### config.mk
export PLATFORM = asap7
export DESIGN_NAME = wolfram_ca_engine
export DESIGN_NICKNAME = d
export VERILOG_FILES = /design/src/rtl/wolfram_ca_pkg.sv /design/src/rtl/wolfram_ca_next.sv /design/src/rtl/wolfram_ca_engine.sv
export SDC_FILE = /design/constraint.sdc
export NUM_CORES = 1
export LEC_CHECK = 0
export ABC_AREA = 0
export BUFFER_PORTS_ARGS = -buffer_cell BUFx2_ASAP7_75t_R
export CAP_MARGIN = 20
export CORE_UTILIZATION = 64
export CORNER = TC
export DETAILED_ROUTE_END_ITERATION = 12
export PLACE_DENSITY_LB_ADDON = 0.05
export SYNTH_ARGS = -nofsm -noshare
export SYNTH_HDL_FRONTEND = slang
export SYNTH_SLANG_ARGS = --single-unit
### constraint.sdc
# times in ps, capacitances in fF
create_clock -name clk -period 781 [get_ports clk]
set_input_delay 0 -clock clk [delete_from_list [all_inputs] [get_ports clk]]
set_output_delay 0 -clock clk [all_outputs]
set_load 1 [all_outputs]
### src/rtl/wolfram_ca_pkg.sv
// Shared types and helpers for the programmable elementary cellular automaton engine.
package wolfram_ca_pkg;

  localparam int unsigned RULE_W = 8;
  localparam int unsigned NBR_W  = 3;

  typedef enum logic {
    IDLE = 1'b0,
    RUN  = 1'b1
  } fsm_e;

  // Neighbourhood 3'b000 selects the rule MSB, 3'b111 the LSB.
  function automatic logic rule_lookup(input logic [RULE_W-1:0] rule,
                                       input logic [NBR_W-1:0]  idx);
    return rule[NBR_W'(RULE_W - 1) - idx];
  endfunction

endpackage

### src/rtl/wolfram_ca_next.sv
// Combinational next-generation evaluator: applies one rule to every cell in parallel.
module wolfram_ca_next
  import wolfram_ca_pkg::*;
#(
  parameter int unsigned WIDTH = 16
) (
  input  logic [WIDTH-1:0]  state,
  input  logic [RULE_W-1:0] rule,
  input  logic              wrap,
  output logic [WIDTH-1:0]  nxt_c
);

  // Cells padded with their boundary neighbours: ext[i +: 3] is {L, C, R} of cell i.
  logic [WIDTH+1:0] ext;

  assign ext = {wrap & state[0], state, wrap & state[WIDTH-1]};

  always_comb begin
    nxt_c = '0;
    for (int unsigned i = 0; i < WIDTH; i++) begin
      nxt_c[i] = rule_lookup(rule, ext[i +: NBR_W]);
    end
  end

endmodule

### src/rtl/wolfram_ca_engine.sv
// Runtime-programmable elementary CA engine with load/start/done handshake and fixed-point early stop.
module wolfram_ca_engine
  import wolfram_ca_pkg::*;
#(
  parameter int unsigned WIDTH  = 16,
  parameter int unsigned STEP_W = 8
) (
  input  logic              clk,
  input  logic              rst_n,
  input  logic              load_i,
  input  logic [WIDTH-1:0]  seed_i,
  input  logic              start_i,
  input  logic [RULE_W-1:0] rule_i,
  input  logic              wrap_i,
  input  logic [STEP_W-1:0] steps_i,
  input  logic              pause_i,
  output logic [WIDTH-1:0]  state_o,
  output logic [STEP_W-1:0] gen_o,
  output logic              busy_o,
  output logic              done_o,
  output logic              stable_o
);

  fsm_e              fsm_q,    fsm_d;
  logic [WIDTH-1:0]  state_q,  state_d;
  logic [STEP_W-1:0] gen_q,    gen_d;
  logic [STEP_W-1:0] rem_q,    rem_d;
  logic [RULE_W-1:0] rule_q,   rule_d;
  logic              wrap_q,   wrap_d;
  logic              busy_q,   busy_d;
  logic              done_q,   done_d;
  logic              stable_q, stable_d;
  logic [WIDTH-1:0]  nxt_c;

  // Evaluated from the latched rule/boundary so mid-run input changes are invisible.
  wolfram_ca_next #(
    .WIDTH(WIDTH)
  ) u_next (
    .state(state_q),
    .rule (rule_q),
    .wrap (wrap_q),
    .nxt_c(nxt_c)
  );

  always_ff @(posedge clk or negedge rst_n) begin
    if (!rst_n) begin
      fsm_q    <= IDLE;
      state_q  <= '0;
      gen_q    <= '0;
      rem_q    <= '0;
      rule_q   <= '0;
      wrap_q   <= 1'b0;
      busy_q   <= 1'b0;
      done_q   <= 1'b0;
      stable_q <= 1'b0;
    end else begin
      fsm_q    <= fsm_d;
      state_q  <= state_d;
      gen_q    <= gen_d;
      rem_q    <= rem_d;
      rule_q   <= rule_d;
      wrap_q   <= wrap_d;
      busy_q   <= busy_d;
      done_q   <= done_d;
      stable_q <= stable_d;
    end
  end

  always_comb begin
    fsm_d    = fsm_q;
    state_d  = state_q;
    gen_d    = gen_q;
    rem_d    = rem_q;
    rule_d   = rule_q;
    wrap_d   = wrap_q;
    busy_d   = busy_q;
    done_d   = 1'b0;
    stable_d = stable_q;

    unique case (fsm_q)
      IDLE: begin
        // A load in the same cycle as a start wins; the start is dropped.
        if (load_i) begin
          state_d = seed_i;
          gen_d   = '0;
        end else if (start_i) begin
          rule_d   = rule_i;
          wrap_d   = wrap_i;
          rem_d    = steps_i;
          stable_d = 1'b0;
          if (steps_i == '0) begin
            done_d = 1'b1;
          end else begin
            fsm_d  = RUN;
            busy_d = 1'b1;
          end
        end
      end

      RUN: begin
        if (!pause_i) begin
          if (nxt_c == state_q) begin
            stable_d = 1'b1;
            done_d   = 1'b1;
            busy_d   = 1'b0;
            fsm_d    = IDLE;
          end else begin
            state_d = nxt_c;
            gen_d   = gen_q + STEP_W'(1);
            rem_d   = rem_q - STEP_W'(1);
            if (rem_q == STEP_W'(1)) begin
              done_d = 1'b1;
              busy_d = 1'b0;
              fsm_d  = IDLE;
            end
          end
        end
      end

      default: begin
        fsm_d  = IDLE;
        busy_d = 1'b0;
      end
    endcase
  end

  assign state_o  = state_q;
  assign gen_o    = gen_q;
  assign busy_o   = busy_q;
  assign done_o   = done_q;
  assign stable_o = stable_q;

endmodule

# After elaboration in Yosys (flattened, before gate mapping)
# Cells that the tools add are included.
[totals] latchBits=0 n_memories=0 ff_bits=45 inputBits=38 rom_bits=0 ram_bits=0
[op_classes] reduce_logical=6 div_mod_pow=0 n_mux=71 n_lt_le_gt_ge=16 n_shift=0 n_addsub=18 mul=0 n_eq_ne=10 bitwise=4
[op_table] operator="less-than comparator 3 x 4 -> 1 bit (second input constant)" n=16
[op_table] operator="2-to-1 mux 8 bit" n=7
[op_table] operator="binary-select mux 1 bit (select 3 bit)" n=16
[op_table] operator="2-to-1 mux 16 bit" n=3
[op_table] operator="subtractor 3 bit (first input constant)" n=16
[op_table] operator="2-to-1 mux 1 bit" n=38
[op_table] operator="case mux 16 bit (2 select lines)" n=1
[op_table] operator="case mux 8 bit (2 select lines)" n=2
[op_table] operator="== test 16 bit" n=1
[op_table] operator="!= test 2 bit (second input constant)" n=6
[op_table] operator="adder 8 x 1 -> 8 bit (second input constant)" n=1
[op_table] operator="== test 8 x 1 -> 1 bit (second input constant)" n=1
[op_table] operator="logical NOT 8 bit" n=1
[op_table] operator="case mux 1 bit (2 select lines)" n=4
[op_table] operator="AND reduction 4 bit" n=2
[op_table] operator="subtractor 8 x 1 -> 8 bit (second input constant)" n=1
[op_table] operator="AND reduction 3 bit" n=2
[op_table] operator="AND reduction 5 bit" n=1
[op_table] operator="!= test 3 x 1 -> 1 bit (second input constant)" n=1
[op_table] operator="bitwise AND 1 bit" n=2
[op_table] operator="!= test 2 x 1 -> 1 bit (second input constant)" n=1
[op_table] operator="NOT 1 bit" n=2

# Longest topological paths before layout
# Gate-level depths: netlist of the first run.
[logic_depth] depth_word=8 ltp_mapped=12

# Cells and area by module
# A second synthesis of the first run with hierarchy kept.
[unflattened] cells_unflattened=517 area_unflattened_um2=62.169
[modules_own_cells] mod="wolfram_ca_engine" cells_per_inst=299 instances=1 area_per_inst_um2=41.480 seq_area_each_um2=17.059
[modules_own_cells] mod="wolfram_ca_next" cells_per_inst=218 instances=1 area_per_inst_um2=20.689 seq_area_each_um2=0.000

# Worst setup path before layout of the first run
# No wires, ideal clock.
[synth_path] path_type="reg2reg" startpoint="reg state_q[9], in the netlist state_o[9]" endpoint="reg state_q[5], in the netlist state_o[5]" stages_incl_launch_ff=12 required_time_ps=762.3 setup_time_ps=18.7 n_path_buf=2 t_arrival_ps=375.2 path_slack_ps=387.1 cell_sequence="DFFASRHQNx1 > BUFx8 > NOR2x1 > OA211x2 > AO21x1 > AOI211x1 > AO21x1 > AND4x2 > AO31x2 > BUFx6f > AND3x1 > AO21x2"
[synth_via] elab_chain_cells=6 word_cells_on_any_way=12 cone_classes="add/sub (3); eq/ne (2); mux (6); reduce/logical (1)"
[synth_lines] element="start: declaration" line="wolfram_ca_engine.sv:25" text="logic [WIDTH-1:0] state_q, state_d;"
[synth_lines] element="start signal: assignment" line="wolfram_ca_engine.sv:58" text="state_q <= state_d;"
[synth_lines] element="subtractor 3 bit" line="wolfram_ca_pkg.sv:15" text="return rule[NBR_W'(RULE_W - 1) - idx];"
[synth_lines] element="binary-select mux 1 bit (select 3 bit)" line="wolfram_ca_pkg.sv:15"
[synth_lines] element="2-to-1 mux 1 bit (implied by the code)" line="wolfram_ca_pkg.sv:15"
[synth_lines] element="== test 16 bit *" line="wolfram_ca_engine.sv:102" text="if (nxt_c == state_q) begin"
[synth_lines] element="!= test 2 bit (no line) *"
[synth_lines] element="AND reduction 3 bit (no line) *"
# Mark *: on every way between the ends. The rest lies on a longest branch, timed or not. The select of a mux whose other input is x is not followed.
# A chain may end at the register's enable or synchronous reset.

# Worst setup path in the final report of the first run
[layout_path] startpoint="reg rule_q[5]" endpoint="reg state_q[10], in the netlist state_o[10]"
[layout_via] elab_chain_cells=5 word_cells_on_any_way=38 cone_classes="eq/ne (2); mux (35); reduce/logical (1)"
[layout_lines] element="start: declaration" line="wolfram_ca_engine.sv:28" text="logic [RULE_W-1:0] rule_q, rule_d;"
[layout_lines] element="start signal: assignment" line="wolfram_ca_engine.sv:61" text="rule_q <= rule_d;"
[layout_lines] element="binary-select mux 1 bit (select 3 bit)" line="wolfram_ca_pkg.sv:15"
[layout_lines] element="2-to-1 mux 1 bit (implied by the code)" line="wolfram_ca_pkg.sv:15"
[layout_lines] element="== test 16 bit or 2-to-1 mux 16 bit (tied branches)" line="wolfram_ca_engine.sv:102"
[layout_lines] element="!= test 2 bit (no line) or 2-to-1 mux 16 bit (tied branches)"
[layout_lines] element="AND reduction 3 bit (no line) or case mux 16 bit (2 select lines) (tied branches)"
# Parallel ways exist; a longest one is shown, timed or not. The select of a mux whose other input is x is not followed.

==> results of run 1 <==
## where the power goes
| part | leakage [nW] | internal (mW) | switching [mW] |
|---|---|---|---|
| Combinational | 44.8 | 0.290 | 0.225 |
| Sequential | 7.59 | 0.109 | 0.0907 |
| Clock | 0.779 | 0.00966 | 0.0276 |
| Total | 53.2 | 0.409 | 0.344 |
## cell usage in the layout, fill, tap and decap left out, types with 2 or more instances in the layout
cell type and count:
NOR2x1 11, AO22x1 3, CKINVDCx5p33 2, INVx2 19, AND3x1 38, AOI211x1 3, OR3x1 31, BUFx2 148
AO221x1 5, DFFASRHQNx1 45, AND2x2 24, TIEHIx1 45, AO21x1 58, AO32x1 5, OA211x2 59, AND4x2 3
AO21x2 14, OA21x2 20, INVx1 31, AOI21x1 13, AOI22x1 2, NAND2x1 65, OR2x2 7, OAI21x1 8
XNOR2x2 7
## layer usage
layer,GRT usage (%),vias up
M7,0,-
M6,0,0
M5,2.561,2
M4,2.732,47
M3,29.56,540
M2,29.55,3027
M1,-,2125
## critical path, cell delays in order, from the launching register on
cell and delay (ps):
DFFASRHQNx1 116, INVx1 64, OA211x2 42, OR3x1 24
AND5x1 43, AO21x1 19, AND5x2 46, AO31x2 69
NAND2x2 53, AO21x2 41
## flip-flops by register name, indices dropped and copies added (netlist names)
| name | count |
|---|---|
| state_o | 16 |
| gen_o | 8 |
| busy_o | 1 |
| rem_q | 8 |
| done_o | 1 |
| stable_o | 1 |
| wrap_q | 1 |
| fsm_q | 1 |
| rule_q | 8 |
## how the worst max path moves through the flow
stage | startpoint | endpoint | slack (ps) | depth (start not counted)
after floorplan | state_o[9] | state_o[5] | 387 | 11
after CTS | rule_q[5] | state_o[10] | 263 | 9
after global placement | rule_q[5] | state_o[10] | 279 | 9
after detailed placement | rule_q[5] | state_o[10] | 270 | 9
final | rule_q[5] | state_o[10] | 253 | 9
after global routing | rule_q[5] | state_o[10] | 246 | 9
## metrics by stage
step	setup WS (ps)	utilization, %	hold slack, ps
global route	246.2	77.66	0.1268
global placement	279.0	70.49	24.72
CTS	262.6	77.58	0.009208
finish	252.5	77.66	-0.8958
detailed placement	270.2	70.49	25.11
floorplan	387.1	-	-21.16
## layout make-up
cell class | instances | share of cell area, %
multi-input cells | 389 | 52.68
flip-flops and latches | 45 | 22.87
repair buffers | 144 | 14.09
inverters | 51 | 3.401
well taps | 72 | 2.815
tie cells | 45 | 2.639
clock inverters | 3 | 1.016
clock buffers | 5 | 0.4887
## cell families after synthesis
family	after synthesis	synth area share (%)
DFF	45	26.88
AOI/OAI and AO/OA	194	33.30
buffers and inverters	91	11.12
and+or+nand+nor	188	26.86
xor gates and xnor gates	7	1.769
other	1	0.06893
==> impl_metrics.env, run 1 <==
export IMPL_outcome="finished, violations left"
export IMPL_violations="negative hold slack"
export IMPL_initial_core_util_pct=66.06
export IMPL_yosys_area_top_type_share_pct=26.88
export IMPL_dp_cells=667
export IMPL_die_y_um=11.96
export IMPL_diodes=0
export IMPL_synthTopCellsByCount="NAND2x1 (65), OA211x2 (59), AO21x1 (58)"
export IMPL_design_area_um2=74.59
export IMPL_first_pass_iters=4
export IMPL_core_area_um2=96.05
export IMPL_grt_pass1_vias=5269
export IMPL_clk_path_buf_depth=2
export IMPL_rsz0062_at_grt="no"
export IMPL_io_pins=65
export IMPL_grt_ovfl_total=0
export IMPL_synthCells=526
export IMPL_antenna_left=0
export IMPL_end_kind="flop"
export IMPL_setup_tns_ps=0
export IMPL_r2r_cells=9
export IMPL_cts_buffers=5
export IMPL_vias_per_cell=7.614
export IMPL_hp_class="input port to async pin"
export IMPL_rows=36
export IMPL_leakage_nw=53.15
export IMPL_worst_hold_slack_ps=-0.8958
export IMPL_n_fill_cell=495
export IMPL_drv_cap=0
export IMPL_critPathLaunchType="flop"
export IMPL_drt_iter0_drc=126
export IMPL_gp_congestion=0.6076
export IMPL_die_area_um2=143.0
export IMPL_cts_htree_levels=2
export IMPL_worstPathArrival_ps=589
export IMPL_syn_area_um2=63.45
export IMPL_slew_headroom_pct=34.00
export IMPL_fin_nets=719
export IMPL_r2r_end="state_o[10]"
export IMPL_drv_slew=0
export IMPL_clk_pin_slew_ps=54
export IMPL_placed_area_um2=67.71
export IMPL_ir_drop_mv=3.938
export IMPL_synth_area_leader_cell="DFFASRHQNx1"
export IMPL_wl_um=1525
export IMPL_io_buffer_count=64
export IMPL_p_per_area_mw_per_mm2=10080
export IMPL_async_flop_share_pct=100.0
export IMPL_reg2reg_from="rule_q[5]"
export IMPL_route_detailed_drc=0
export IMPL_cts_tree="done"
export IMPL_area_delta_synth_final_pct=17.56
export IMPL_setup_violations_final=0
export IMPL_p_total_mw=0.7521
export IMPL_chipWidth_um=11.96
export IMPL_wl_m3_um=806
export IMPL_syn_mean_instance_area_um2=0.1206
export IMPL_wl_m4_um=190
export IMPL_synth_most_common_cell="NAND2x1"
export IMPL_worst_setup_path_type="flop to flop"
export IMPL_finalClockSkew_ps=8.162
export IMPL_period_share_pct=67.67
export IMPL_wire_per_inst_um=2.023
export IMPL_dp_hpwl_um=1030
export IMPL_period_needed_ps=528.5
export IMPL_tightest_slew_ps=211.2
export IMPL_cts_sinks=45
export IMPL_grt_pass1_wl_um=2445
export IMPL_yosys_register_bits=45
export IMPL_hold_viol_final=1
export IMPL_num_vias=5741
export IMPL_ys_types=42
export IMPL_cts_resized=0
export IMPL_synthFlopType="DFFASRHQNx1"
export IMPL_yosysWarnings=1
export IMPL_drive_gt1_share_pct=45.75
export IMPL_drt_m2_wl_um=486
export IMPL_clk_latency_ps=62
export IMPL_cts_root_buf="BUFx2"
export IMPL_required_ps=841
export IMPL_regArea_um2=17.06
export IMPL_max_freq_mhz=1892
export IMPL_yosysSeqAreaShare_pct=26.88
export IMPL_ctsHoldBuffers=78
export IMPL_multiInputGateArea_um2=39.29
export IMPL_fin_cells=754
export IMPL_grt_use_total_pct=13.32
export IMPL_critPathMaxFanout=25
export IMPL_grt_start_max_net_pins=46
export IMPL_postCtsSetupBuffers=0
export IMPL_r2r_slack_ps=253
export IMPL_synthTopCellsByArea="DFFASRHQNx1 (27%), OA211x2 (11%), NAND2x1 (9.0%), AO21x1 (8.0%), AND3x1 (5.2%)"
Power figures use the tool's default switching activity.
==> inputs of run 2 (changes only) <==
--- a/config.mk
+++ b/config.mk
@@ -5,10 +5,10 @@
 export SDC_FILE = /design/constraint.sdc
 export NUM_CORES = 1
 export LEC_CHECK = 0
-export ABC_AREA = 0
+export ABC_AREA = 1
 export BUFFER_PORTS_ARGS = -buffer_cell BUFx2_ASAP7_75t_R
 export CAP_MARGIN = 20
-export CORE_UTILIZATION = 64
+export CORE_UTILIZATION = 62
 export CORNER = TC
 export DETAILED_ROUTE_END_ITERATION = 12
 export PLACE_DENSITY_LB_ADDON = 0.05
==> constraint.sdc (replaced) <==
# times in ps, capacitances in fF
create_clock -name clk -period 520 [get_ports clk]
set_input_delay 0 -clock clk [delete_from_list [all_inputs] [get_ports clk]]
set_output_delay 0 -clock clk [all_outputs]
set_load 1 [all_outputs]
==> run 2 against run 1 <==
Net effect: the flow now finishes without violations; fmax grew 14%; area after synthesis up 60%; register-to-register slack worse by 190 ps; setup slack worse by 190 ps; via count is 38% higher; flip-flop and latch count stayed put; worst hold slack better by 1.2 ps; clock power increased by 74%; die area up 53%; non-clock buffer count up 34; cell area up 48%; sequential share of layout area fell by 7.5 points.
==> impl_metrics.env, run 2 <==
export IMPL_die_y_um=14.81
export IMPL_drive_gt1_share_pct=29.17
export IMPL_setup_violations_final=0
export IMPL_cts_root_buf="BUFx4"
export IMPL_worst_hold_slack_ps=0.2813
export IMPL_clk_pin_slew_ps=33
export IMPL_r2r_cells=14
export IMPL_leakage_nw=76.03
export IMPL_core_area_um2=161.7
export IMPL_rsz0062_at_grt="no"
export IMPL_drt_iter0_drc=106
export IMPL_period_share_pct=88.92
export IMPL_wire_per_inst_um=2.053
export IMPL_layout_commonest_cell="OAI21x1"
export IMPL_yosysSeqAreaShare_pct=16.77
export IMPL_placed_area_um2=104.0
export IMPL_synthFlopType="DFFASRHQNx1"
export IMPL_cp_common_cell="NOR2x1"
export IMPL_yosys_area_top_type_share_pct=16.77
export IMPL_syn_mean_instance_area_um2=0.1191
export IMPL_setup_tns_ps=0
export IMPL_ys_types=36
export IMPL_synth_area_leader_cell="DFFASRHQNx1"
export IMPL_crit_family="simple AND/OR/NAND/NOR gates"
export IMPL_required_ps=566
export IMPL_critPathLaunchType="flop"
export IMPL_grt_pass1_wl_um=3634
export IMPL_max_freq_mhz=2163
export IMPL_postCtsSetupBuffers=0
export IMPL_first_pass_iters=4
export IMPL_finalClockSkew_ps=5.297
export IMPL_cts_tree="done"
export IMPL_syn_area_um2=101.7
export IMPL_vias_per_cell=7.190
export IMPL_slew_headroom_pct=38.27
export IMPL_wl_um=2262
export IMPL_die_area_um2=219.3
export IMPL_ctsHoldBuffers=78
export IMPL_grt_start_max_net_pins=28
export IMPL_tightest_slew_ps=197.5
export IMPL_grt_pass1_vias=7336
export IMPL_drt_m2_wl_um=800
export IMPL_num_vias=7923
export IMPL_dp_hpwl_um=1578
export IMPL_synthTopCellsByArea="DFFASRHQNx1 (17%), OAI21x1 (16%), NOR2x1 (12%), NAND2x1 (9.8%), AOI21x1 (8.8%)"
export IMPL_gp_congestion=0.5958
export IMPL_io_pins=65
export IMPL_cts_buffers=5
export IMPL_wl_m4_um=248
export IMPL_ir_drop_mv=3.780
export IMPL_period_needed_ps=462.4
export IMPL_cts_resized=0
export IMPL_critPathMaxFanout=24
export IMPL_clk_latency_ps=63
export IMPL_async_flop_share_pct=100.0
export IMPL_drv_slew=0
export IMPL_grt_ovfl_total=0
export IMPL_cts_sinks=45
export IMPL_worst_setup_path_type="flop to flop"
export IMPL_synthTopCellsByCount="OAI21x1 (143), NOR2x1 (137), NAND2x1 (114)"
export IMPL_critPathBufInv=3
export IMPL_chipWidth_um=14.81
export IMPL_clk_path_buf_depth=2
export IMPL_antenna_left=0
export IMPL_worstPathArrival_ps=508
export IMPL_diodes=0
export IMPL_layout_common_cells="OAI21x1 (143), BUFx2 (142), NOR2x1 (137)"
export IMPL_outcome="finished, final reports clean"
export IMPL_hp_class="input port to async pin"
export IMPL_io_buffer_count=64
export IMPL_synthCells=854
export IMPL_design_area_um2=110.7
export IMPL_largest_reg_flops=16
export IMPL_hold_viol_final=0
export IMPL_cts_htree_levels=2
export IMPL_area_delta_synth_final_pct=8.801
export IMPL_synth_most_common_cell="OAI21x1"
export IMPL_p_total_mw=1.762
export IMPL_n_fill_cell=942
export IMPL_fin_nets=1045
export IMPL_end_kind="flop"
export IMPL_yosysWarnings=1
export IMPL_rows=47
export IMPL_top_layer="M7"
export IMPL_yosys_register_bits=45
export IMPL_drv_cap=0
export IMPL_cpMaxStageDelayCell="DFFASRHQNx1"
export IMPL_slowest_delay_ps=100
export IMPL_worstPathCellList="BUFx3, NOR2x1, INVx1, AOI21x1, OAI21x1, NAND2x1, XOR2x1, NOR2x1, NAND2x1, NOR2x1, AOI21x1, BUFx3, OAI21x1, NAND2x2"
export IMPL_p_per_area_mw_per_mm2=15920
export IMPL_route_detailed_drc=0
export IMPL_wl_m3_um=1159
export IMPL_grt_use_total_pct=13.11
export IMPL_initial_core_util_pct=62.89
export IMPL_worst_path_stages=14
run 2: final cells by class:
cell class	count	area, um2	share of cell area (%)
clock inverter	3	0.5103	0.4611
timing repair buffer	178	13.50	12.20
sequential	45	17.06	15.42
tie	45	1.968	1.779
multi-input combinational	654	70.28	63.50
clock buffer	5	0.5103	0.4611
inverter	78	4.097	3.702
tap	94	2.741	2.477
run 2: final timing paths:
check	slack [ps]	endpoint	startpoint
max	58	state_o[11]	rule_q[0]
min	0.3	rule_q[1]	rst_n
max reg2reg	58	state_o[11]	rule_q[0]
min reg2reg	56	gen_o[4]	gen_o[4]
max in group asynchronous	415	gen_o[6]	rst_n
min in group clk	2	state_o[3]	seed_i[3]
run 2: routing by layer:
layer | up-vias | GRT usage [%]
M1 | 3011 | -
M2 | 4339 | 31.18
M3 | 513 | 27.36
M4 | 56 | 2.389
M5 | 2 | 2.295
M6 | 2 | 0
M7 | - | 0.1335
run 2: cells by family (layout without fill, tap and decap cells):
logic type / Yosys count / in the layout / synth area share (%)
flip-flops: 45 / 45 / 16.77
AND/OR/NAND/NOR: 364 / 364 / 36.20
other: 1 / 45 / 0.04300
XOR/XNOR: 10 / 10 / 1.606
buffers and inverters: 154 / 264 / 14.09
AO/OA/AOI/OAI: 280 / 280 / 31.29
run 2: stage by stage:
step,utilization (%),worst slack (ps),cells
after global placement,64.28,81.98,1016
after global routing,68.43,41.09,1102
final,68.43,57.63,1102
after floorplan,-,154.8,898
after detailed placement,64.28,69.17,1016
after CTS,68.43,65.36,1102
run 2: power by group:
group / internal [mW] / total (mW) / switching [mW]
clock network: 0.0213 / 0.0650 / 0.0437
registers: 0.161 / 0.224 / 0.0631
logic: 0.540 / 1.47 / 0.933
total: 0.722 / 1.76 / 1.04
run 2: worst min-delay path: stages:
cell   delay (ps)
BUFx2          14
BUFx2          16
BUFx2          16
BUFx2          54
==> inputs of run 3 (changes only) <==
--- a/config.mk
+++ b/config.mk
@@ -8,10 +8,14 @@
 export ABC_AREA = 1
 export BUFFER_PORTS_ARGS = -buffer_cell BUFx2_ASAP7_75t_R
 export CAP_MARGIN = 20
-export CORE_UTILIZATION = 62
+export CELL_PAD_IN_SITES_DETAIL_PLACEMENT = 1
+export CELL_PAD_IN_SITES_GLOBAL_PLACEMENT = 2
+export CORE_UTILIZATION = 39
 export CORNER = TC
 export DETAILED_ROUTE_END_ITERATION = 12
 export PLACE_DENSITY_LB_ADDON = 0.05
 export SYNTH_ARGS = -nofsm -noshare
 export SYNTH_HDL_FRONTEND = slang
+export SYNTH_HIERARCHICAL = 1
+export SYNTH_MINIMUM_KEEP_SIZE = 0
 export SYNTH_SLANG_ARGS = --single-unit
==> run 3 against run 2 <==
Net effect: synthesized cell count shrank 24%; area after synthesis down 22%; clock skew fell by 0.28 ps; sequential share of layout area up 3.3 points; combinational power decreased by 15%; sequential power shrank 4%; critical endpoint is now state_o[7]; largest power group unchanged.
==> impl_metrics.env, run 3 <==
export IMPL_outcome="finished, final reports clean"
export IMPL_grt_pass1_wl_um=2983
export IMPL_ir_drop_mv=3.756
export IMPL_cts_sinks=45
export IMPL_placed_area_um2=85.60
export IMPL_worst_path_stages=13
export IMPL_end_kind="flop"
export IMPL_required_ps=560
export IMPL_period_share_pct=90.79
export IMPL_setup_tns_ps=0
export IMPL_grt_use_total_pct=8.763
export IMPL_endpoint="state_o[7]"
export IMPL_slowest_delay_ps=80
export IMPL_yosysSeqAreaShare_pct=21.37
export IMPL_max_freq_mhz=2118
export IMPL_largest_reg_flops=16
export IMPL_clk_path_buf_depth=2
export IMPL_layout_commonest_cell="BUFx2"
export IMPL_globalRoutem2Util_pct=19.17
export IMPL_num_vias=5915
export IMPL_multiInputGateArea_um2=52.50
export IMPL_area_delta_synth_final_pct=14.34
export IMPL_m4_usage_pct=1.571
export IMPL_cts_root_buf="BUFx4"
export IMPL_design_area_um2=91.27
export IMPL_cts_resized=0
export IMPL_drive_gt1_share_pct=33.58
export IMPL_setup_violations_final=0
export IMPL_r2r_cells=13
export IMPL_critPathBufInv=2
export IMPL_cp_common_cell="NAND2x2"
export IMPL_synth_area_leader_cell="DFFASRHQNx1"
export IMPL_fin_nets=854
export IMPL_p_per_area_mw_per_mm2=16710
export IMPL_yosys_register_bits=45
export IMPL_crit_family="simple AND/OR/NAND/NOR gates"
export IMPL_initial_core_util_pct=39.88
export IMPL_hold_viol_final=0
export IMPL_use_m3_pct=19.33
export IMPL_syn_mean_instance_area_um2=0.1226
export IMPL_worstPathArrival_ps=512
export IMPL_critPathMaxFanout=22
export IMPL_period_needed_ps=472.1
export IMPL_slew_headroom_pct=35.09
export IMPL_yosysWarnings=33
export IMPL_io_pins=65
export IMPL_syn_area_um2=79.83
export IMPL_drv_slew=0
export IMPL_yosys_area_top_type_share_pct=21.37
export IMPL_diodes=0
export IMPL_rsz0062_at_grt="no"
export IMPL_route_detailed_drc=0
export IMPL_wire_per_inst_um=2.008
export IMPL_cts_tree="done"
export IMPL_synthTopCellsByArea="DFFASRHQNx1 (21%), OAI21x1 (18%), NOR2x1 (10%), NAND2x1 (9.1%), AOI21x1 (7.0%)"
export IMPL_reg2reg_from="state_o[1]"
export IMPL_regArea_um2=17.06
export IMPL_core_area_um2=200.2
export IMPL_synth_most_common_cell="OAI21x1"
export IMPL_antenna_left=0
export IMPL_ys_types=34
export IMPL_synthCells=651
export IMPL_gp_congestion=0.5526
export IMPL_critPathLaunch="state_o[1]"
export IMPL_worstPathCellList="INVx1, INVx8, AOI21x1, OAI21x1, NAND2x2, NAND2x2, XOR2x2, NAND2x2, NOR2x2, NAND2x2, OAI21x1, NAND2x2, OAI21x1"
export IMPL_die_area_um2=265.9
export IMPL_grt_ovfl_total=0
export IMPL_io_buffer_count=64
export IMPL_r2r_slack_ps=48
export IMPL_leakage_nw=64.33
export IMPL_cts_htree_levels=2
export IMPL_n_fill_cell=1418
export IMPL_grt_busiest_layer="M3"
export IMPL_synthFlopType="DFFASRHQNx1"
export IMPL_layout_common_cells="BUFx2 (131), OAI21x1 (120), NOR2x1 (93)"
export IMPL_wl_um=1847
export IMPL_drt_iter0_drc=70
export IMPL_first_pass_iters=3
export IMPL_finalClockSkew_ps=5.014
export IMPL_drv_cap=0
export IMPL_r2r_end="state_o[7]"
export IMPL_hp_start="seed_i[4]"
export IMPL_worst_setup_path_type="flop to flop"
export IMPL_cpMaxStageDelayCell="DFFASRHQNx1"
export IMPL_chipWidth_um=16.31
export IMPL_critPathLaunchType="flop"
export IMPL_clk_pin_slew_ps=30
export IMPL_die_y_um=16.31
export IMPL_vias_per_cell=6.429
export IMPL_rows=52
export IMPL_grt_start_max_net_pins=43
export IMPL_cts_buffers=5
export IMPL_async_flop_share_pct=100.0
export IMPL_tightest_slew_ps=207.7
export IMPL_dp_hpwl_um=1422
export IMPL_hp_class="input port to flop"
export IMPL_clk_latency_ps=61
export IMPL_grt_pass1_vias=5996
export IMPL_synthTopCellsByCount="OAI21x1 (120), NOR2x1 (93), NAND2x1 (83)"
run 3: changes by cell type after synthesis, moves of 7 or more:
| cell | change |
|---|---|
| NAND2x2 | -7 |
| NOR2x1 | -44 |
| BUFx3 | -11 |
| OAI21x1 | -23 |
| XOR2x2 | +12 |
| NAND2x1 | -31 |
| XNOR2x2 | +10 |
| AND3x1 | -7 |
| AOI21x1 | -29 |
| INVx3 | -7 |
| BUFx6f | -7 |
| OA21x2 | -11 |
| NAND3x1 | -32 |
run 3: through the flow:
stage,power [mW],std cells,util (%),setup WS [ps],hold slack [ps]
finish,1.525,920,45.60,47.87,1.871
global route,1.598,920,45.60,21.43,0.4484
CTS,1.539,920,45.60,46.38,1.356
detailed placement,1.455,846,42.77,47.47,24.99
global placement,1.444,846,42.77,50.64,24.60
floorplan,1.371,695,-,124.7,-21.16
run 3: timing repair:
| action | 4_1_cts | 5_1_grt |
|---|---|---|
| setup buffers | 0 | 0 |
| hold buffers | 67 | 0 |
| hold endpoints to repair | 80 | 0 |
| endpoints found under the setup margin | 0 | 0 |
run 3: cell families after synthesis:
group                  count (synthesis)  share of synthesized area [%]
buffers and inverters                117                          12.80
AND/OR/NAND/NOR                      248                          30.21
XOR/XNOR                              31                          6.247
AO/OA/AOI/OAI                        209                          29.32
other                                  1                        0.05479
flip-flops                            45                          21.37
run 3: where the power goes:
group / leakage, nW / switching (mW) / internal, mW / total (mW)
sequential: 7.53 / 0.0540 / 0.161 / 0.215
combinational: 55.8 / 0.745 / 0.503 / 1.25
clock: 0.981 / 0.0360 / 0.0264 / 0.0624
total: 64.3 / 0.835 / 0.690 / 1.53
run 3: worst min-delay path by stage:
stage / end / slack, ps / cells after the start
CTS: state_o[4] / 1 / 6
global placement: rule_q[4] / 25 / 2
detailed placement: rule_q[1] / 25 / 2
finish: state_o[4] / 2 / 6
floorplan: busy_o / -21 / 0
global route: state_o[5] / 0.4 / 6
run 3: cell type report:
type / count / share of cell area, %
Clock buffer: 6 / 0.7827
Clock inverter: 1 / 0.07987
Inverter: 72 / 4.105
Multi-Input combinational cell: 488 / 57.52
Sequential cell: 45 / 18.69
Tap cell: 104 / 3.323
Tie cell: 45 / 2.157
Timing Repair Buffer: 159 / 13.34
run 3: metal layers:
| layer | vias up | routed length [um] |
|---|---|---|
| M1 | 2344 | - |
| M2 | 3335 | 736 |
| M3 | 184 | 985 |
| M4 | 52 | 75 |
| M5 | 0 | 51 |
| M6 | 0 | 0 |
| M7 | - | 0 |
run 3: worst min-delay path: stages:
cell and delay, ps:
BUFx2 15, BUFx2 17, AND2x2 18, AO21x1 18, OAI21x1 8, OAI21x1 6
